This run uses the IHP SG13G2 PDK with a modified .lib file. The gates' delay, capacitance and power values were changed, so the results differ from those of the original IHP SG13G2. The other PDK files (.lef, .gds, wire RC) are unchanged.

--- src/rtl/ball_engine.sv ---
// ball_engine: ball motion, wall/paddle/brick bounces, lives and game-over tracking.
// Ports:
//   CLOCK_50    - system clock, all state updates on its rising edge
//   reset       - asynchronous active-high reset
//   row, col    - current scan position from the vga block
//   frame_tick  - one-cycle pulse per frame, after the last visible pixel
//   serve       - one-cycle launch pulse (honoured only in IDLE)
//   paddle_left - left column of the 65-wide paddle on rows 440..459
//   brick_id    - brick code at the current pixel, 0 = no brick
//   ball        - combinational: scan position inside the 8x8 ball (0 in OVER)
//   ball_x/y    - top-left corner of the ball
//   lives       - remaining lives
//   game_over   - high while in OVER
//   hit_valid   - one-cycle pulse when a brick is struck, hit_id holds its code
// Optional feature: define BALL_SPEEDUP_EN to raise the step by one every
// 8 paddle hits, from 2 up to 4.
module ball_engine (
    input  logic       CLOCK_50,
    input  logic       reset,
    input  logic [8:0] row,
    input  logic [9:0] col,
    input  logic       frame_tick,
    input  logic       serve,
    input  logic [9:0] paddle_left,
    input  logic [4:0] brick_id,
    output logic       ball,
    output logic [9:0] ball_x,
    output logic [8:0] ball_y,
    output logic [1:0] lives,
    output logic       game_over,
    output logic       hit_valid,
    output logic [4:0] hit_id
);
    typedef enum logic [1:0] {IDLE, MOVE, LOST, OVER} state_t;
    state_t state_q, state_d;
    logic [9:0] x_q, x_d;
    logic [8:0] y_q, y_d;
    logic dxn_q, dxn_d, dyn_q, dyn_d;
    logic [1:0] lives_q, lives_d;
    logic over_q, over_d, hv_q, hv_d, flag_q, flag_d;
    logic [4:0] hid_q, hid_d, bid_q, bid_d, bid_now;
    logic [2:0] speed;
    logic signed [10:0] step, nx, ny;
    logic in_x, in_y, brick_now, flag_now, pad_hit;
`ifdef BALL_SPEEDUP_EN
    logic [2:0] speed_q, speed_d, hits_q, hits_d;
    assign speed = speed_q;
`else
    assign speed = 3'd2;
`endif
    assign in_x = col >= x_q && {1'b0, col} <= {1'b0, x_q} + 11'd7;
    assign in_y = row >= y_q && {1'b0, row} <= {1'b0, y_q} + 10'd7;
    assign ball = in_x && in_y && state_q != OVER;
    // Signed 11-bit next position so steps near the walls never wrap.
    assign step = {8'd0, speed};
    assign nx = $signed({1'b0, x_q}) + (dxn_q ? -step : step);
    assign ny = $signed({2'b0, y_q}) + (dyn_q ? -step : step);
    // Paddle catches a descending ball whose bottom row lands on rows 440..447.
    assign pad_hit = !dyn_q && ny >= 11'sd433 && ny <= 11'sd440 &&
                     {1'b0, x_q} + 11'd7 >= {1'b0, paddle_left} &&
                     {1'b0, x_q} <= {1'b0, paddle_left} + 11'd64;
    // The first brick touched during a frame is the one reported.
    assign brick_now = state_q == MOVE && ball && brick_id != 5'd0;
    assign flag_now = flag_q | brick_now;
    assign bid_now = flag_q ? bid_q : brick_id;
    always_comb begin
        state_d = state_q;
        x_d = x_q;
        y_d = y_q;
        dxn_d = dxn_q;
        dyn_d = dyn_q;
        lives_d = lives_q;
        hid_d = hid_q;
        hv_d = 1'b0;
        flag_d = flag_now;
        bid_d = bid_now;
`ifdef BALL_SPEEDUP_EN
        speed_d = speed_q;
        hits_d = hits_q;
`endif
        if (state_q == IDLE) begin
            if (frame_tick) begin
                x_d = paddle_left + 10'd28;
                y_d = 9'd432;
            end
            if (serve) begin
                state_d = MOVE;
                dxn_d = 1'b0;
                dyn_d = 1'b1;
            end
        end else if (state_q == MOVE && frame_tick) begin
            flag_d = 1'b0;
            x_d = nx <= 11'sd40 ? 10'd40 : nx >= 11'sd582 ? 10'd582 : nx[9:0];
            dxn_d = nx <= 11'sd40 ? 1'b0 : nx >= 11'sd582 ? 1'b1 : dxn_q;
            y_d = ny[8:0];
            // Vertical priority: loss, paddle, brick, top wall.
            if (ny >= 11'sd470) begin
                state_d = LOST;
                lives_d = lives_q - 2'd1;
`ifdef BALL_SPEEDUP_EN
                speed_d = 3'd2;
                hits_d = 3'd0;
`endif
            end else if (pad_hit) begin
                y_d = 9'd432;
                dyn_d = 1'b1;
`ifdef BALL_SPEEDUP_EN
                hits_d = hits_q + 3'd1;
                speed_d = hits_q == 3'd7 && speed_q < 3'd4 ? speed_q + 3'd1 : speed_q;
`endif
            end else if (flag_now) begin
                dyn_d = !dyn_q;
                hv_d = 1'b1;
                hid_d = bid_now;
            end else if (ny <= 11'sd30) begin
                y_d = 9'd30;
                dyn_d = 1'b0;
            end
        end else if (state_q == LOST) begin
            state_d = lives_q == 2'd0 ? OVER : frame_tick ? IDLE : LOST;
        end
        over_d = state_d == OVER;
    end
    always_ff @(posedge CLOCK_50 or posedge reset) begin
        if (reset) begin
            state_q <= IDLE;
            x_q <= 10'd297;
            y_q <= 9'd432;
            dxn_q <= 1'b0;
            dyn_q <= 1'b1;
            lives_q <= 2'd3;
            over_q <= 1'b0;
            hv_q <= 1'b0;
            hid_q <= 5'd0;
            flag_q <= 1'b0;
            bid_q <= 5'd0;
`ifdef BALL_SPEEDUP_EN
            speed_q <= 3'd2;
            hits_q <= 3'd0;
`endif
        end else begin
            state_q <= state_d;
            x_q <= x_d;
            y_q <= y_d;
            dxn_q <= dxn_d;
            dyn_q <= dyn_d;
            lives_q <= lives_d;
            over_q <= over_d;
            hv_q <= hv_d;
            hid_q <= hid_d;
            flag_q <= flag_d;
            bid_q <= bid_d;
`ifdef BALL_SPEEDUP_EN
            speed_q <= speed_d;
            hits_q <= hits_d;
`endif
        end
    end
    assign ball_x = x_q;
    assign ball_y = y_q;
    assign lives = lives_q;
    assign game_over = over_q;
    assign hit_valid = hv_q;
    assign hit_id = hid_q;
endmodule
--- config.mk ---
export PLATFORM = ihp-sg13g2
export DESIGN_NAME = ball_engine
export DESIGN_NICKNAME = d
export VERILOG_FILES = /design/src/rtl/ball_engine.sv
export SDC_FILE = /design/constraint.sdc
export NUM_CORES = 1
export LEC_CHECK = 0
export ABC_AREA = 1
export BUFFER_PORTS_ARGS = -buffer_cell sg13g2_buf_2
export CAP_MARGIN = 10
export CORE_UTILIZATION = 42
export CTS_CLUSTER_DIAMETER = 100
export CTS_CLUSTER_SIZE = 7
export DETAILED_ROUTE_END_ITERATION = 12
export LIB_FILES = /design/modified/sg13g2_stdcell_typ_1p20V_25C.lib
export PLACE_DENSITY = 0.72
export REMOVE_ABC_BUFFERS = 1
export SYNTH_ARGS = -nofsm -noshare
export SYNTH_HDL_FRONTEND = slang
export SYNTH_SLANG_ARGS = --single-unit
--- constraint.sdc ---
create_clock -name CLOCK_50 -period 4 [get_ports CLOCK_50]
set_input_delay 0.2 -clock CLOCK_50 [delete_from_list [all_inputs] [get_ports CLOCK_50]]
set_output_delay 0.2 -clock CLOCK_50 [all_outputs]
set_load 0.02 [all_outputs]
--- ihp-sg13g2_excerpts/config.mk ---
# Excerpt of ihp-sg13g2/config.mk
# A value set with ?= is a default, which the design's own settings replace.
export DONT_USE_CELLS += \
sg13g2_lgcp_1 \
sg13g2_sighold \
sg13g2_slgcp_1 \
sg13g2_dfrbp_2
export IO_PLACER_V ?= Metal2
export IO_PLACER_H ?= Metal3
export MIN_ROUTING_LAYER    ?= Metal2
export MAX_ROUTING_LAYER    ?= Metal5
--- ihp-sg13g2_excerpts/tech.lef ---
# Excerpt of ihp-sg13g2/lef/sg13g2_tech.lef
LAYER Metal1
  TYPE ROUTING ;
  DIRECTION HORIZONTAL ;
  PITCH 0.42 ;
  WIDTH 0.16 ;
END Metal1
LAYER Metal2
  TYPE ROUTING ;
  DIRECTION VERTICAL ;
  PITCH 0.48 ;
  WIDTH 0.20 ;
END Metal2
LAYER Metal3
  TYPE ROUTING ;
  DIRECTION HORIZONTAL ;
  PITCH 0.42 ;
  WIDTH 0.20 ;
END Metal3
LAYER Metal4
  TYPE ROUTING ;
  DIRECTION VERTICAL ;
  PITCH 0.48 ;
  WIDTH 0.20 ;
END Metal4
LAYER Metal5
  TYPE ROUTING ;
  DIRECTION HORIZONTAL ;
  PITCH 0.42 ;
  WIDTH 0.20 ;
END Metal5
# Excerpt of ihp-sg13g2/lef/sg13g2_stdcell.lef
SITE CoreSite
  CLASS CORE ;
  SIZE 0.48 BY 3.78 ;
END CoreSite
--- ihp-sg13g2_excerpts/setRC.tcl ---
# Excerpt of ihp-sg13g2/setRC.tcl
# kohm/um and pF/um, for estimates until the routed wires are extracted.
set_layer_rc -layer Metal2 -resistance 2.53519E-03 -capacitance 1.69121E-04
set_layer_rc -layer Metal3 -resistance 1.54329E-03 -capacitance 1.82832E-04
set_layer_rc -layer Metal4 -resistance 6.31424E-04 -capacitance 1.66454E-04
set_layer_rc -layer Metal5 -resistance 6.84051E-04 -capacitance 8.57431E-05
set_wire_rc -signal -resistance 2.07259E-03 -capacitance 1.73072E-04
set_wire_rc -clock -resistance 2.48603E-03 -capacitance 1.44812E-04
--- ihp-sg13g2_excerpts/modified/cells.lib ---
/* modified .lib: these are not the original PDK's values */
/* An excerpt, not the whole library; the values are the modified ones that the flow read. It holds,
   for a selection of cell families, the type with the most instances after synthesis of the first
   run. Some cells of the worst setup path after synthesis of the first run are included. Delay
   tables are given for some arcs of that path, cut to the rows and columns near its slews and
   loads. The other tables are samples, cut to their first index points. Everything else is left
   out. */
/* /design/modified/sg13g2_stdcell_typ_1p20V_25C.lib (modified) */
library (sg13g2_stdcell_typ_1p20V_25C) {
  delay_model : table_lookup;
  capacitive_load_unit (1,pf);
  leakage_power_unit : "1pW";
  time_unit : "1ns";
  voltage_unit : "1V";
  nom_voltage : 1.2;
  power_lut_template (POWER_7x7ds1) {
    variable_1 : input_transition_time;
    variable_2 : total_output_net_capacitance;
  }
  lu_table_template (TIMING_DELAY_7x7ds1) {
    variable_1 : input_net_transition;
    variable_2 : total_output_net_capacitance;
  }
  power_lut_template (passive_POWER_7x1ds1) {
    variable_1 : input_transition_time;
  }
  cell (sg13g2_a21oi_1) {
    area : 9.072;
    cell_leakage_power : 170.571;
    pin (Y) {
      direction : "output";
      function : "!((A1*A2)+B1)";
      max_capacitance : 0.3;
      timing () {
        related_pin : "A1";
        timing_sense : negative_unate;
        timing_type : combinational;
        cell_rise (TIMING_DELAY_7x7ds1) {
          index_1 ("0.0186, 0.0966, 0.174");
          index_2 ("0.001, 0.0234, 0.039");
          values ( \
            "0.0501939, 0.191212, 0.287548", \
            "0.0777331, 0.225943, 0.322732", \
            "0.0928082, 0.255144, 0.353164" \
          );
        }
      }
    }
    pin (A1) {
      direction : "input";
      capacitance : 0.00265225;
    }
    pin (A2) {
      direction : "input";
      capacitance : 0.00268355;
    }
    pin (B1) {
      direction : "input";
      capacitance : 0.0025329;
    }
  }
  cell (sg13g2_and2_1) {
    area : 9.072;
    cell_leakage_power : 159.628;
    pin (X) {
      direction : "output";
      function : "(A*B)";
      max_capacitance : 0.3;
      timing () {
        related_pin : "A";
        timing_sense : positive_unate;
        timing_type : combinational;
        cell_rise (TIMING_DELAY_7x7ds1) {
          index_1 ("0.0186, 0.0966, 0.174");
          index_2 ("0.001, 0.0234");
          values ( \
            "0.078894, 0.160748", \
            "0.1172, 0.200212", \
            "0.142337, 0.226332" \
          );
        }
      }
    }
    pin (A) {
      direction : "input";
      capacitance : 0.0020849;
    }
    pin (B) {
      direction : "input";
      capacitance : 0.00207962;
    }
  }
  cell (sg13g2_buf_1) {
    area : 7.2576;
    cell_leakage_power : 138.999;
    pin (X) {
      direction : "output";
      function : "A";
      max_capacitance : 0.3;
    }
    pin (A) {
      direction : "input";
      capacitance : 0.00251236;
    }
  }
  cell (sg13g2_buf_4) {
    area : 14.5152;
    pin (X) {
      direction : "output";
      function : "A";
      max_capacitance : 1.2;
      timing () {
        related_pin : "A";
        timing_sense : positive_unate;
        timing_type : combinational;
        cell_rise (TIMING_DELAY_7x7ds1) {
          index_1 ("0.0186, 0.0966");
          index_2 ("0.001, 0.0936, 0.156");
          values ( \
            "0.0659023, 0.136219, 0.177159", \
            "0.104683, 0.176099, 0.216827" \
          );
        }
      }
    }
    pin (A) {
      direction : "input";
      capacitance : 0.00410939;
    }
  }
  cell (sg13g2_dfrbpq_1) {
    area : 48.9888;
    cell_leakage_power : 791.3;
    pin (Q) {
      direction : "output";
      function : "IQ";
      max_capacitance : 0.3;
      timing () {
        related_pin : "CLK";
        timing_sense : non_unate;
        timing_type : rising_edge;
        cell_rise (TIMING_DELAY_7x7ds1) {
          index_1 ("0.0186, 0.0966");
          index_2 ("0.0234, 0.039, 0.0648");
          values ( \
            "0.212694, 0.254277, 0.323272", \
            "0.249314, 0.291009, 0.35966" \
          );
        }
      }
    }
    pin (CLK) {
      direction : "input";
      capacitance : 0.0034898;
      internal_power () {
        rise_power (passive_POWER_7x1ds1) {
          index_1 ("0.0186, 0.0966");
          values ( \
            "0.0102735, 0.00991427" \
          );
        }
      }
    }
    pin (D) {
      direction : "input";
      capacitance : 0.00178872;
    }
    pin (RESET_B) {
      direction : "input";
      capacitance : 0.00640919;
    }
    ff (IQ,IQN) {
      clear : "RESET_B'";
      clocked_on : "CLK";
      next_state : "D";
    }
  }
  cell (sg13g2_inv_1) {
    area : 5.4432;
    cell_leakage_power : 64.2633;
    pin (Y) {
      direction : "output";
      function : "!(A)";
      max_capacitance : 0.3;
      internal_power () {
        related_pin : "A";
        rise_power (POWER_7x7ds1) {
          index_1 ("0.0186, 0.0966, 0.174");
          index_2 ("0.001, 0.0234");
          values ( \
            "0.00136653, 0.00175728", \
            "0.00136613, 0.00153977", \
            "0.00153126, 0.00148964" \
          );
        }
      }
    }
    pin (A) {
      direction : "input";
      capacitance : 0.0028101;
    }
  }
  cell (sg13g2_inv_2) {
    area : 7.2576;
    pin (Y) {
      direction : "output";
      function : "!(A)";
      max_capacitance : 0.6;
      timing () {
        related_pin : "A";
        timing_sense : negative_unate;
        timing_type : combinational;
        cell_rise (TIMING_DELAY_7x7ds1) {
          index_1 ("0.174, 0.3294");
          index_2 ("0.001, 0.0468");
          values ( \
            "0.0566173, 0.219344", \
            "0.0691498, 0.290559" \
          );
        }
      }
    }
    pin (A) {
      direction : "input";
      capacitance : 0.00556138;
    }
  }
  cell (sg13g2_mux2_1) {
    area : 18.144;
    cell_leakage_power : 312.851;
    pin (X) {
      direction : "output";
      function : "(!S*A0)+(S*A1)";
      max_capacitance : 0.3;
      timing () {
        related_pin : "A0";
        timing_sense : positive_unate;
        timing_type : combinational;
        cell_rise (TIMING_DELAY_7x7ds1) {
          index_1 ("0.0186, 0.0966, 0.174");
          index_2 ("0.001, 0.0234, 0.039");
          values ( \
            "0.0723191, 0.136964, 0.177597", \
            "0.104828, 0.169777, 0.210499", \
            "0.12695, 0.192716, 0.233569" \
          );
        }
      }
    }
    pin (A0) {
      direction : "input";
      capacitance : 0.00239127;
    }
    pin (A1) {
      direction : "input";
      capacitance : 0.00248076;
    }
    pin (S) {
      direction : "input";
      capacitance : 0.00434327;
    }
  }
  cell (sg13g2_nand2_1) {
    area : 7.2576;
    cell_leakage_power : 124.306;
    pin (Y) {
      direction : "output";
      function : "!(A*B)";
      max_capacitance : 0.3;
      timing () {
        related_pin : "A";
        timing_sense : negative_unate;
        timing_type : combinational;
        cell_rise (TIMING_DELAY_7x7ds1) {
          index_1 ("0.0186, 0.0966");
          index_2 ("0.001, 0.0234");
          values ( \
            "0.0193103, 0.0738313", \
            "0.0371498, 0.110086" \
          );
        }
        cell_fall (TIMING_DELAY_7x7ds1) {
          index_1 ("0.0186, 0.0966");
          index_2 ("0.001, 0.0234, 0.039");
          values ( \
            "0.0256269, 0.105521, 0.159701", \
            "0.0449915, 0.140759, 0.19565" \
          );
        }
      }
      internal_power () {
        related_pin : "B";
        rise_power (POWER_7x7ds1) {
          index_1 ("0.0186, 0.0966, 0.174");
          index_2 ("0.001, 0.0234");
          values ( \
            "0.00130434, 0.001403", \
            "0.00120234, 0.00131197", \
            "0.00128013, 0.00127074" \
          );
        }
      }
    }
    pin (A) {
      direction : "input";
      capacitance : 0.00279935;
    }
    pin (B) {
      direction : "input";
      capacitance : 0.00288878;
    }
  }
  cell (sg13g2_nor2_1) {
    area : 7.2576;
    cell_leakage_power : 72.9727;
    pin (Y) {
      direction : "output";
      function : "!(A+B)";
      max_capacitance : 0.3;
      timing () {
        related_pin : "A";
        timing_sense : negative_unate;
        timing_type : combinational;
        cell_rise (TIMING_DELAY_7x7ds1) {
          index_1 ("0.0186, 0.0966");
          index_2 ("0.001, 0.0234");
          values ( \
            "0.0553712, 0.22825", \
            "0.086606, 0.269333" \
          );
        }
      }
    }
    pin (A) {
      direction : "input";
      capacitance : 0.0031319;
    }
    pin (B) {
      direction : "input";
      capacitance : 0.00300663;
    }
  }
  cell (sg13g2_o21ai_1) {
    area : 9.072;
    cell_leakage_power : 141.837;
    pin (Y) {
      direction : "output";
      function : "!((A1+A2)*B1)";
      max_capacitance : 0.3;
      timing () {
        related_pin : "A2";
        timing_sense : negative_unate;
        timing_type : combinational;
        cell_rise (TIMING_DELAY_7x7ds1) {
          index_1 ("0.0186, 0.0966");
          index_2 ("0.001, 0.0234");
          values ( \
            "0.0736896, 0.272619", \
            "0.110751, 0.31751" \
          );
        }
      }
    }
    pin (A1) {
      direction : "input";
      capacitance : 0.00273096;
    }
    pin (A2) {
      direction : "input";
      capacitance : 0.00270589;
    }
    pin (B1) {
      direction : "input";
      capacitance : 0.0025998;
    }
  }
  cell (sg13g2_or2_1) {
    area : 9.072;
    cell_leakage_power : 163.151;
    pin (X) {
      direction : "output";
      function : "(A+B)";
      max_capacitance : 0.3;
      timing () {
        related_pin : "A";
        timing_sense : positive_unate;
        timing_type : combinational;
        cell_rise (TIMING_DELAY_7x7ds1) {
          index_1 ("0.0186, 0.0966");
          index_2 ("0.001, 0.0234, 0.039");
          values ( \
            "0.062567, 0.135799, 0.184009", \
            "0.103819, 0.177631, 0.225901" \
          );
        }
      }
    }
    pin (A) {
      direction : "input";
      capacitance : 0.00269094;
    }
    pin (B) {
      direction : "input";
      capacitance : 0.00250386;
    }
  }
  cell (sg13g2_tielo) {
    area : 7.2576;
    cell_leakage_power : 86.1935;
    pin (L_LO) {
      direction : "output";
      function : "0";
    }
  }
  cell (sg13g2_xnor2_1) {
    area : 14.5152;
    cell_leakage_power : 255.145;
    pin (Y) {
      direction : "output";
      function : "!(A^B)";
      max_capacitance : 0.3;
      timing () {
        related_pin : "A";
        timing_sense : non_unate;
        timing_type : combinational;
        cell_rise (TIMING_DELAY_7x7ds1) {
          index_1 ("0.0186, 0.0966");
          index_2 ("0.001, 0.0234, 0.039");
          values ( \
            "0.0658193, 0.225562, 0.33438", \
            "0.0991447, 0.264485, 0.373744" \
          );
        }
      }
    }
    pin (A) {
      direction : "input";
      capacitance : 0.00522826;
    }
    pin (B) {
      direction : "input";
      capacitance : 0.00473213;
    }
  }
}
# results with the modified .lib
== Word level (Yosys, flattened, before mapping) ==
Cells that the tools add are included.
Storage, ports and cells
  register bits: 38
  latch bits: 0
  memory bits (writable): 0
  bits in read-only memories: 0
  input bits: 38
  output and inout bits: 29
  word-level logic and storage cells: 105
  memories: 0
Operators by class
  $add $sub $neg: 7
  $mul: 0
  div/mod/pow operators: 0
  $lt $le $gt $ge: 12
  equality and inequality tests: 7
  shift-type cells: 0
  multiplexer cells: 41
  bitwise logic cells: 4
  reductions and logical operators: 23
Operators by type and width (count)
  2-to-1 mux 9 bit: 7
  2-to-1 mux 10 bit: 5
  >= comparator 11 x 10 -> 1 bit (second input constant): 2
  <= comparator 10 x 11 -> 1 bit: 2
  2-to-1 mux 11 bit: 2
  2-to-1 mux 1 bit: 19
  2-to-1 mux 2 bit: 7
  adder 10 x 11 -> 11 bit: 1
  adder 10 x 3 -> 11 bit (second input constant): 1
  adder 10 x 7 -> 11 bit (second input constant): 1
  adder 11 bit: 1
  >= comparator 11 x 10 -> 1 bit: 1
  >= comparator 11 bit (second input constant): 1
  <= comparator 11 x 10 -> 1 bit (second input constant): 1
  <= comparator 11 x 6 -> 1 bit (second input constant): 1
  <= comparator 11 x 7 -> 1 bit (second input constant): 1
  logical AND 1 bit: 11
  adder 10 x 5 -> 10 bit (second input constant): 1
  adder 9 x 3 -> 10 bit (second input constant): 1
  >= comparator 10 bit: 1
  <= comparator 9 x 10 -> 1 bit: 1
  >= comparator 9 bit: 1
  inequality test 2 bit (second input constant): 4
  AND reduction 3 bit: 2
  15 further kinds: 19

== Longest topological paths before layout ==
Gate-level depths: netlist of the first run.
  depth after elaboration: 13
  gate-level depth with buffers: 27
  gate-level depth less buffers: 25

== Worst setup path after synthesis of the first run ==
OpenSTA, ideal clock, no wires.
  path kind: register to register
  start point: register x_q[1] (netlist: ball_x[1])
  end point: register y_q[5] (netlist: ball_y[5])
  setup time: 0.114 ns
  arrival: 1.543 ns
  data required time: 3.886 ns
  setup slack: 2.343 ns
  cell stages (with the launch flop): 22
  buffers on the path: 2
  clock period less this slack: 1.657 ns
  path through: dfrbpq_1 buf_8 inv_4 nand3_1 buf_4 nand4_1 inv_2 nand3_1 nand2_1 nand2_1 o21ai_1 inv_1 nand2_1 nand2_1 nand2_1 nand3_1 nand2_2 inv_4 nand2_2 nand2_1 nand2_1 nand2_1
On the way
  cells in the longest elaborated chain, start to end: 13
  elaborated cells between the ends (all ways): 18
  classes of those cells: add/sub (1); order compare (4); mux (5); bitwise (1); reduce/logical (7)
RTL lines
  from (decl): line 36  | logic [9:0] x_q, x_d;
  from (signal assigned): line 127  | x_q <= 10'd297;
  from (signal assigned): line 143  | x_q <= x_d;
  adder 10 x 3 -> 11 bit: line 51, 60
  <= comparator 10 x 11 -> 1 bit: line 51  | assign in_x = col >= x_q && {1'b0, col} <= {1'b0, x_q} + 11'd7;
  logical AND 1 bit: line 51
  logical AND 1 bit (2 in series): line 53  | assign ball = in_x && in_y && state_q != OVER;
  logical AND 1 bit (2 in series): line 63  | assign brick_now = state_q == MOVE && ball && brick_id != 5'd0;
  OR 1 bit: line 64  | assign flag_now = flag_q | brick_now;
  2-to-1 mux 9 bit: line 111  | end else if (flag_now) begin
  2-to-1 mux 9 bit (*): line 104  | end else if (pad_hit) begin
  2-to-1 mux 9 bit (*): line 97  | if (ny >= 11'sd470) begin
  2-to-1 mux 9 bit (*): line 91  | end else if (state_q == MOVE && frame_tick) begin
  2-to-1 mux 9 bit (*): line 81  | if (state_q == IDLE) begin
  to (signal assigned): line 144  | y_q <= y_d;
  to (decl): line 37  | logic [8:0] y_q, y_d;
Every way passes the cells marked *; elsewhere a longest branch is shown, timed or not. The select of a mux whose other input is x is not followed.
A chain may end at the register's enable or synchronous reset.

== Worst setup path in the final report of the first run ==
  start point: register dyn_q
  end point: register hid_q[0] (netlist: hit_id[0])
On the way
  cells in the longest elaborated chain, start to end: 9
  elaborated cells between the ends (all ways): 13
  classes of those cells: add/sub (1); order compare (3); mux (1); bitwise (2); reduce/logical (6)
RTL lines
  from (decl): line 38  | logic dxn_q, dxn_d, dyn_q, dyn_d;
  from (signal assigned): line 146  | dyn_q <= dyn_d;
  2-to-1 mux 11 bit: line 57  | assign ny = $signed({2'b0, y_q}) + (dyn_q ? -step : step);
  adder 10 x 11 -> 11 bit: line 57
  >= comparator 11 x 10 -> 1 bit: line 59  | assign pad_hit = !dyn_q && ny >= 11'sd433 && ny <= 11'sd440 &&
  logical AND 1 bit (3 in series): line 59
  logical AND 1 bit: line 60  | {1'b0, x_q} + 11'd7 >= {1'b0, paddle_left} &&
  inverter 1 bit (no source line)
  AND reduction 5 bit (no source line) (*)
  to (signal assigned): line 150  | hid_q <= hid_d;
  to (decl): line 41  | logic [4:0] hid_q, hid_d, bid_q, bid_d, bid_now;
Every way passes the cells marked *; elsewhere a longest branch is shown, timed or not.

== The excerpt's cells in the synthesized netlist of the first run ==
Instances and area
  nand2_1: count 260, area 1887.0 um2
  inv_1: count 106, area 577.0 um2
  dfrbpq_1: count 37, area 1812.6 um2
  o21ai_1: count 33, area 299.4 um2
  a21oi_1: count 29, area 263.1 um2
  nor2_1: count 19, area 137.9 um2
  inv_2: count 12, area 87.1 um2
  buf_1: count 11, area 79.8 um2
  xnor2_1: count 8, area 116.1 um2
  and2_1: count 4, area 36.3 um2
  buf_4: count 3, area 43.5 um2
  mux2_1: count 2, area 36.3 um2
  or2_1: count 1, area 9.1 um2
  tielo: count 1, area 7.3 um2
  other types (13): count 159, area 1613.0 um2
  all cells: count 685, area 7005.4 um2

== Slew, load and delay along the worst setup path after synthesis of the first run ==
OpenSTA, ideal clock, no wires.
Launch
  path kind: register to register
  clock arrival at the launching flip-flop: 0.0000 ns
Arcs
  dfrbpq_1: timing arc CLK -> Q, transitions rise -> rise, input slew 0.0000 ns, fanout 2, load capacitance 0.0297 pF, arc delay 0.2207 ns
  buf_8: timing arc A -> X, transitions rise -> rise, input slew 0.1231 ns, fanout 9, load capacitance 0.0372 pF, arc delay 0.1084 ns
  inv_4: timing arc A -> Y, transitions rise -> fall, input slew 0.0338 ns, fanout 5, load capacitance 0.0138 pF, arc delay 0.0382 ns
  nand3_1: timing arc B -> Y, transitions fall -> rise, input slew 0.0266 ns, fanout 1, load capacitance 0.0043 pF, arc delay 0.0356 ns
  buf_4: timing arc A -> X, transitions rise -> rise, input slew 0.0378 ns, fanout 5, load capacitance 0.0142 pF, arc delay 0.0855 ns
  nand4_1: timing arc A -> Y, transitions rise -> fall, input slew 0.0302 ns, fanout 4, load capacitance 0.0166 pF, arc delay 0.1586 ns
  inv_2: timing arc A -> Y, transitions fall -> rise, input slew 0.1882 ns, fanout 2, load capacitance 0.0083 pF, arc delay 0.0847 ns
  nand3_1: timing arc A -> Y, transitions rise -> fall, input slew 0.0710 ns, fanout 2, load capacitance 0.0055 pF, arc delay 0.0767 ns
  nand2_1: timing arc A -> Y, transitions fall -> rise, input slew 0.0692 ns, fanout 2, load capacitance 0.0060 pF, arc delay 0.0458 ns
  nand2_1: timing arc B -> Y, transitions rise -> fall, input slew 0.0376 ns, fanout 3, load capacitance 0.0081 pF, arc delay 0.0607 ns
  o21ai_1: timing arc A2 -> Y, transitions fall -> rise, input slew 0.0571 ns, fanout 1, load capacitance 0.0029 pF, arc delay 0.1088 ns
  inv_1: timing arc A -> Y, transitions rise -> fall, input slew 0.0890 ns, fanout 1, load capacitance 0.0028 pF, arc delay 0.0599 ns
  nand2_1: timing arc B -> Y, transitions fall -> rise, input slew 0.0393 ns, fanout 1, load capacitance 0.0028 pF, arc delay 0.0331 ns
  nand2_1: timing arc A -> Y, transitions rise -> fall, input slew 0.0248 ns, fanout 1, load capacitance 0.0028 pF, arc delay 0.0335 ns
  nand2_1: timing arc A -> Y, transitions fall -> rise, input slew 0.0252 ns, fanout 2, load capacitance 0.0049 pF, arc delay 0.0306 ns
  nand3_1: timing arc A -> Y, transitions rise -> fall, input slew 0.0486 ns, fanout 2, load capacitance 0.0082 pF, arc delay 0.0838 ns
  nand2_2: timing arc A -> Y, transitions fall -> rise, input slew 0.0819 ns, fanout 8, load capacitance 0.0347 pF, arc delay 0.0838 ns
  inv_4: timing arc A -> Y, transitions rise -> fall, input slew 0.0759 ns, fanout 3, load capacitance 0.0110 pF, arc delay 0.0496 ns
  nand2_2: timing arc A -> Y, transitions fall -> rise, input slew 0.0332 ns, fanout 7, load capacitance 0.0202 pF, arc delay 0.0455 ns
  nand2_1: timing arc A -> Y, transitions rise -> fall, input slew 0.0503 ns, fanout 1, load capacitance 0.0028 pF, arc delay 0.0403 ns
  nand2_1: timing arc A -> Y, transitions fall -> rise, input slew 0.0293 ns, fanout 1, load capacitance 0.0028 pF, arc delay 0.0264 ns
  nand2_1: timing arc A -> Y, transitions rise -> fall, input slew 0.0334 ns, fanout 1, load capacitance 0.0018 pF, arc delay 0.0323 ns
End of the path
  arrival: 1.5427 ns
  data required time: 3.8862 ns
  setup slack: 2.3435 ns

# results with the modified .lib
==> results of run 1 <==
[kinds of logic (layout without fill, tap and decap cells)]
logic type      Yosys count  after routing  share of synthesized area, %
buf+inv                 139            217                         13.05
flops                    37             37                         25.87
simple gates            428            428                         49.18
other cells               1              1                        0.1036
xor+xnor                 13             13                         2.694
mux                       2              2                        0.5180
compound gates           65             65                         8.572
[worst paths after layout]
kind	startpoint	endpoint	cells past startpoint
setup reg to reg	dyn_q$_DFFE_PP1P_	hit_id[0]$_DFFE_PP0P_	23
hold reg to reg	hit_id[2]$_DFFE_PP0P_	hit_id[2]$_DFFE_PP0P_	2
hold / removal	brick_id[2]	bid_q[2]$_DFF_PP0_	2
max in group asynchronous	reset	ball_y[1]$_DFFE_PP0P_	5
setup / recovery	dyn_q$_DFFE_PP1P_	hit_id[0]$_DFFE_PP0P_	23
min in group asynchronous	reset	bid_q[1]$_DFF_PP0_	2
[flip-flops by register name, indices dropped and copies added, names as in the netlist]
register	flops
ball_x	10
ball_y	8
bid_q	5
dxn_q	1
dyn_q	1
flag_q	1
game_over	1
hit_id	5
hit_valid	1
lives	2
state_q	2
[cells in the final DEF, fill, tap and decap left out, types with 12 or more instances in the layout]
master / instances
o21ai_1: 33
a21oi_1: 29
nand3_1: 78
buf_1: 20
nand2b_1: 33
buf_4: 12
inv_1: 106
dfrbpq_1: 37
inv_2: 12
nor2_1: 19
buf_2: 64
nand2_2: 15
nand2_1: 260
[per-stage QoR]
stage          hold slack (ns)  std cells
2_1_floorplan           0.2690        667
3_3_place_gp            0.2564        751
3_5_place_dp            0.2581        751
4_1_cts                 0.1797        763
5_1_grt                 0.1796        763
6_report                0.1886        763
[synth_stat cells]
master / number
and2_1: 4
xor2_1: 5
nand2_2: 15
buf_4: 3
dfrbpq_1: 37
nand3b_1: 6
inv_2: 12
nor2_2: 3
inv_1: 106
a221oi_1: 1
nor2_1: 19
or2_1: 1
o21ai_1: 33
inv_4: 3
a22oi_1: 1
nand4_1: 8
nand3_1: 78
nand2_1: 260
nor3_1: 1
mux2_1: 2
a21o_1: 1
nand2b_1: 33
a21oi_1: 29
tielo: 1
xnor2_1: 8
buf_1: 11
buf_8: 4
[layer usage]
metal | routed length [um] | up-vias | track usage (%)
Metal1 | - | 2292 | -
Metal2 | 7613 | 1767 | 18.24
Metal3 | 6427 | 59 | 12.16
Metal4 | 374 | 0 | 0
Metal5 | 0 | - | 0
[power groups by stage]
stage / Combinational [mW] / Clock (mW) / Sequential, mW
floorplan: 1.10 / 0 / 0.840
global placement: 1.56 / 0 / 0.799
detailed placement: 1.61 / 0 / 0.803
CTS: 1.61 / 0.218 / 0.799
global route: 1.86 / 0.234 / 0.817
finish: 1.61 / 0.212 / 0.796
[cell type report]
class                   count  area [um2]
multi-input cells         508        4271
tie cells                   1       7.258
clock buffers              12       174.2
repair buffers             84       725.8
inverters                 121       696.7
flip-flops and latches     37        1813
fillers                  1081        8359
==> results.md, run 1 <==
* Outcome: finished clean
* Max-cap violations at 0
* Critical path, cell by cell: inv_4 -> buf_1 -> nand2_1 -> nand2_1 -> nand3_1 -> nand2_2 -> nand2_2 -> nand3_1 -> nand3_1 -> nand2_2 -> inv_2 -> nand2_2 -> nand2_2 -> nand2_1 -> nand2_1 -> nand3_1 -> nand2_2 -> inv_2 -> nand2_1 -> nor2_2 -> nand2_2 -> nand2_1 -> nand2_1
* Syn_area_per_cell at 10.23 um2
* Post-route cell area at 7688 um2
* Post-synth top area cell: nand2_1
* I/O Buffers at between 60 and 70
* Clock-pin slew on the worst setup and hold paths at 0.04 ns
* Slew @ Worst Pin at approximately 0.52 ns
* Root Buffer: buf_4
* Period minus WS final at about 2.1 ns
* Skew-Pair Late Insertion Delay at 0.21 ns
* Postcts setup bufs at 0
* Share of the synthesized area in the top cell type at 26.94%
* Vias in the first global route at roughly 4000
* Routability Congestion at 0.4676
* Setup Viol. Count Final at 0
* Post-synthesis cell count at slightly below 700
* N_diodes at 0
* Clock network power share at 8.1%
* Overall power at 2.620 mW
* # rows at 33
* Register area share after synthesis at 25.87%
* Synth warn at 1
* DP Worst Slack at 1.948 ns
* Setup Skew at 0.003010 ns
* R2r setup slk at 1.91 ns
* Leakage at 793.9 nW
* Distinct cells, synth at 27
* Nets at 800
* Area delta synth->final at 9.738%
* Critical Path Sink Type: flop
* Max stage delay on crit path at 0.24 ns
* Max Slew Vio Count at 0
* Slowest cell on the critical path: dfrbpq_1
* CP top delay family: simple AND/OR/NAND/NOR gates
* Cell Area, Synth at 7005 um2
* Largest net degree at the start of global routing at 9
* Max Fclk at 479.0 MHz
* Combinational share of power at 61.5%
* Grt ovf at 0
* Die width at 164.2 um
* HP Class: in2reg
* Number of hold buffers added after cts at 0
* Core Area at between 15000 and 20000 um2
* Max-fanout violation count at 0
* Pwr dens at 340.9 nW/um2
* Global-route wire length before repair at 23800 um
* Sum of negative setup slack at 0 ns
* Drt wl/cell at 18.89 um
* VDD IR max at 7.663 mV
* Worst Path Max Fanout at 7
* Setup slack after layout at approximately 1.9 ns
* H-tree depth at 3
* Rel. slew slack at 79.17%
* Sequential share of power at 30.4%
* Share of cells above drive strength 1 at between 10 and 15%
* Count of state elements after synthesis at 37
* GRT Total Usage at 7.447%
* Buf/Inv on CP at 4
* Hold Vio Cnt, Final at 0
* Clock Path Buffers at 2
* DP HPWL at 12110 um
* Crit path launch type: flop
* Post-layout util at around 48%
* Iteration count of the initial detailed-routing pass at 5
* Switching power at 1.320 mW
* Initial drt markers at 244
* Post-CTS resize count at 0
* Vias at 4118
* Overall routed net length at about 14000 um
* CP required at 4.11 ns
* Critical path arrival at 2.19 ns
* Final ANT Viol Nets at 0
* Cell-internal power at roughly 1.3 mW
* Placed Area at 7513 um2
* Synth area leaders: nand2_1 27%, dfrbpq_1 26%, nand3_1 10%, inv_1 8.2%, nand2b_1 4.3%
* Die area at 26950 um2
* Final Cycle Share at a little over half
* Crit Path Category: reg2reg
* DRC at 0
* Height of the die at ~160 um
* CTS tree: done
* RSZ-0062 raised after global routing: no
* I/O pins at 67
* Switching share of total power at 50.36%
* CTS sink cnt at 37
* Vias per cell at 5.397
* Initial antenna violation count at 0
* Starting Density at 43.66%
* Num CTS Buffers at 9
* N_taps at 0
Note: power is estimated with default switching activity, not from simulation.
==> inputs of run 2 (changes only) <==
Settings changed: PLACE_DENSITY 0.72 to 0.75.
Clock period 4 ns to 1.85 ns, I/O delays scaled along.
# results with the modified .lib
==> results.md, run 2 (synthesized netlist as in run 1, its figures left out) <==
* Outcome: finished clean
* Area delta synth->final at 15.36%
* H-tree depth at 3 (unchanged)
* Switching power at 2.944 mW (+120%)
* I/O pins at 67 (unchanged)
* Largest net degree at the start of global routing at 9 (unchanged)
* Critical Path Source: ball_y[2]$_DFFE_PP0P_
* Most frequent cells in the layout: 252 x nand2_1, 104 x inv_1, 78 x nand3_1
* Global-route wire length before repair at 23270 um (-2.2%)
* Combinational share of power at 63.3% (+1.8 points)
* Slew @ Worst Pin at 0.4310 ns (-0.09114 ns)
* Setup Skew at 0.007850 ns (+0.004840 ns)
* Switching share of total power at 49.24% (-1.1 points)
* Vias per cell at 5.295 (-1.9%)
* DRC at 0 (unchanged)
* Final hold slack at 0.07565 ns (-0.1129 ns)
* Hold path start: brick_id[2]
* Worst Path Max Fanout at 5 (-2)
* HP Class: in2reg
* Commonest non-fill, non-tap cell in the layout: nand2_1
* Core Area at 16050 um2 (unchanged)
* Critical path arrival at 1.82 ns (-0.37 ns)
* I/O Buffers at 64 (unchanged)
* Starting Density at 43.66% (unchanged)
* Setup Viol. Count Final at 0 (unchanged)
* Hold Vio Cnt, Final at 0 (unchanged)
* CTS sink cnt at 37 (unchanged)
* Drt wl/cell at 18.07 um (-4.3%)
* DP HPWL at 11550 um (-4.6%)
* Clock-pin slew on the worst setup and hold paths at 0.04 ns (about the same)
* VDD IR max at 22.12 mV (+190%)
* Iteration count of the initial detailed-routing pass at 4 (-1)
* Skew-Pair Late Insertion Delay at 0.22 ns (about the same)
* Share of cells above drive strength 1 at 18.19% (+3.9 points)
* Root Buffer: buf_4
* CP required at 1.96 ns (-2.15 ns)
* Slowest cell on the critical path: dfrbpq_2
* Grt ovf at 0 (unchanged)
* Initial antenna violation count at 0 (unchanged)
* Critical Path Sink Type: flop
* Max Slew Vio Count at 0 (unchanged)
* Crit path launch type: flop
* Placed Area at 7642 um2 (+1.7%)
* Num CTS Buffers at 9 (unchanged)
* Vias at 4220 (+2.5%)
* CP dominant cell by count: nand2_2
* Vias in the first global route at 4204 (+2.7%)
* Max-cap violations at 0 (unchanged)
* Final Cycle Share at 92.19% (+40 points)
* Number of hold buffers added after cts at 0 (unchanged)
* Fill cells at 1072 (-0.83%)
* Max-fanout violation count at 0 (unchanged)
* GRT Total Usage at 7.346% (-0.10 points)
* Leakage at 763.6 nW (-3.8%)
* Sequential share of power at 28.8% (-1.6 points)
* CTS tree: done
* Initial drt markers at 155 (-36%)
* Largest register FFs at 10 (unchanged)
* Die width at 164.2 um (unchanged)
* N_diodes at 0 (unchanged)
* N_taps at 0 (unchanged)
* Die area at 26950 um2 (unchanged)
* Max Fclk at 586.3 MHz (+22%)
* Period minus WS final at 1.706 ns (-0.3823 ns)
* Reg-to-Reg Start: ball_y[2]$_DFFE_PP0P_
* Wire length on Metal3 at 6594 um (+2.6%)
* Pwr dens at 739.7 nW/um2 (+120%)
* Routability Congestion at 0.4789 (+2.4%)
* Post-route cell area at 8081 um2 (+5.1%)
* Critical path, cell by cell: buf_2 -> nand2_1 -> nand2_1 -> nand3_1 -> nand2_2 -> nand2_2 -> nand3_1 -> nand3_1 -> nand2_2 -> inv_2 -> nand2_2 -> nand2_2 -> nand2_1 -> nand2_2 -> nand3_1 -> nand2_2 -> inv_2 -> nand2_2 -> nor2_2 -> buf_2 -> nand3_1 -> nand2_1
* Max stage delay on crit path at 0.20 ns (-0.04 ns)
* Nets at 834 (+4.3%)
* # rows at 33 (unchanged)
* Height of the die at 164.2 um (unchanged)
* Clock network power share at 7.9% (-0.2 points)
* WL Metal2 at 7521 um (-1.2%)
* Rel. slew slack at 82.81% (+3.6 points)
* Routed Metal4 length at 288 um (-23%)
* Cell-internal power at 3.034 mW (+130%)
* Clock Path Buffers at 2 (unchanged)
* Crit Path Category: reg2reg
* Final ANT Viol Nets at 0 (unchanged)
* Overall routed net length at 14400 um (about the same)
run 2: layout make-up:
cell class,count,area (um2),area share [%]
sequential,37,1827,22.61
tie,1,7.258,0.08981
inverter,121,704.0,8.711
clock buffer,12,174.2,2.155
timing repair buffer,118,1054,13.04
multi-input combinational,508,4315,53.39
run 2: what timing repair did:
item / 4_1_cts / 5_1_grt
endpoints found under the setup margin: 0 / 30
setup buffers: 0 / 19
gates resized for setup: 0 / 29
run 2: worst paths after layout:
kind                                          to  slack, ns  depth (start not counted)
max                        hit_id[2]$_DFFE_PP0P_       0.14                         22
min                           bid_q[2]$_DFF_PP0_       0.08                          2
max reg2reg                hit_id[2]$_DFFE_PP0P_       0.14                         22
min reg2reg                hit_id[4]$_DFFE_PP0P_       0.27                          2
max in group asynchronous  ball_x[0]$_DFFE_PP1P_       1.11                          4
min in group asynchronous      dyn_q$_DFFE_PP1P_       0.46                          2
run 2: metrics by stage:
stage	power, mW	cells	setup WS, ns	utilization (%)	setup TNS [ns]
2_1_floorplan	4.197	667	0.2111	-	0
3_3_place_gp	5.196	766	0.07273	47.63	0
3_5_place_dp	5.237	766	0.04889	47.63	0
4_1_cts	5.728	778	0.03466	48.71	0
5_1_grt	6.639	797	-0.03816	50.36	-0.1784
6_report	5.978	797	0.1445	50.36	0
run 2: power by group through the flow:
stage	sequential (mW)	clock [mW]	combinational [mW]
after global placement	1.72	0	3.47
after floorplan	1.82	0	2.38
after detailed placement	1.73	0	3.51
after CTS	1.71	0.480	3.54
after global routing	1.77	0.519	4.35
final	1.72	0.472	3.78
run 2: routing by layer:
| layer | up-vias | track usage (%) | part of all wire [%] |
|---|---|---|---|
| Metal1 | 2358 | - | - |
| Metal2 | 1809 | 17.54 | 52 |
| Metal3 | 53 | 12.35 | 46 |
| Metal4 | 0 | 0 | 2.0 |
| Metal5 | - | 0 | 0 |
run 2: critical path, delay by kind of cell (launching register included):
family	cells	cell delay [ns]
simple gates	18	1.13
buf+inv	4	0.30
flops	1	0.20
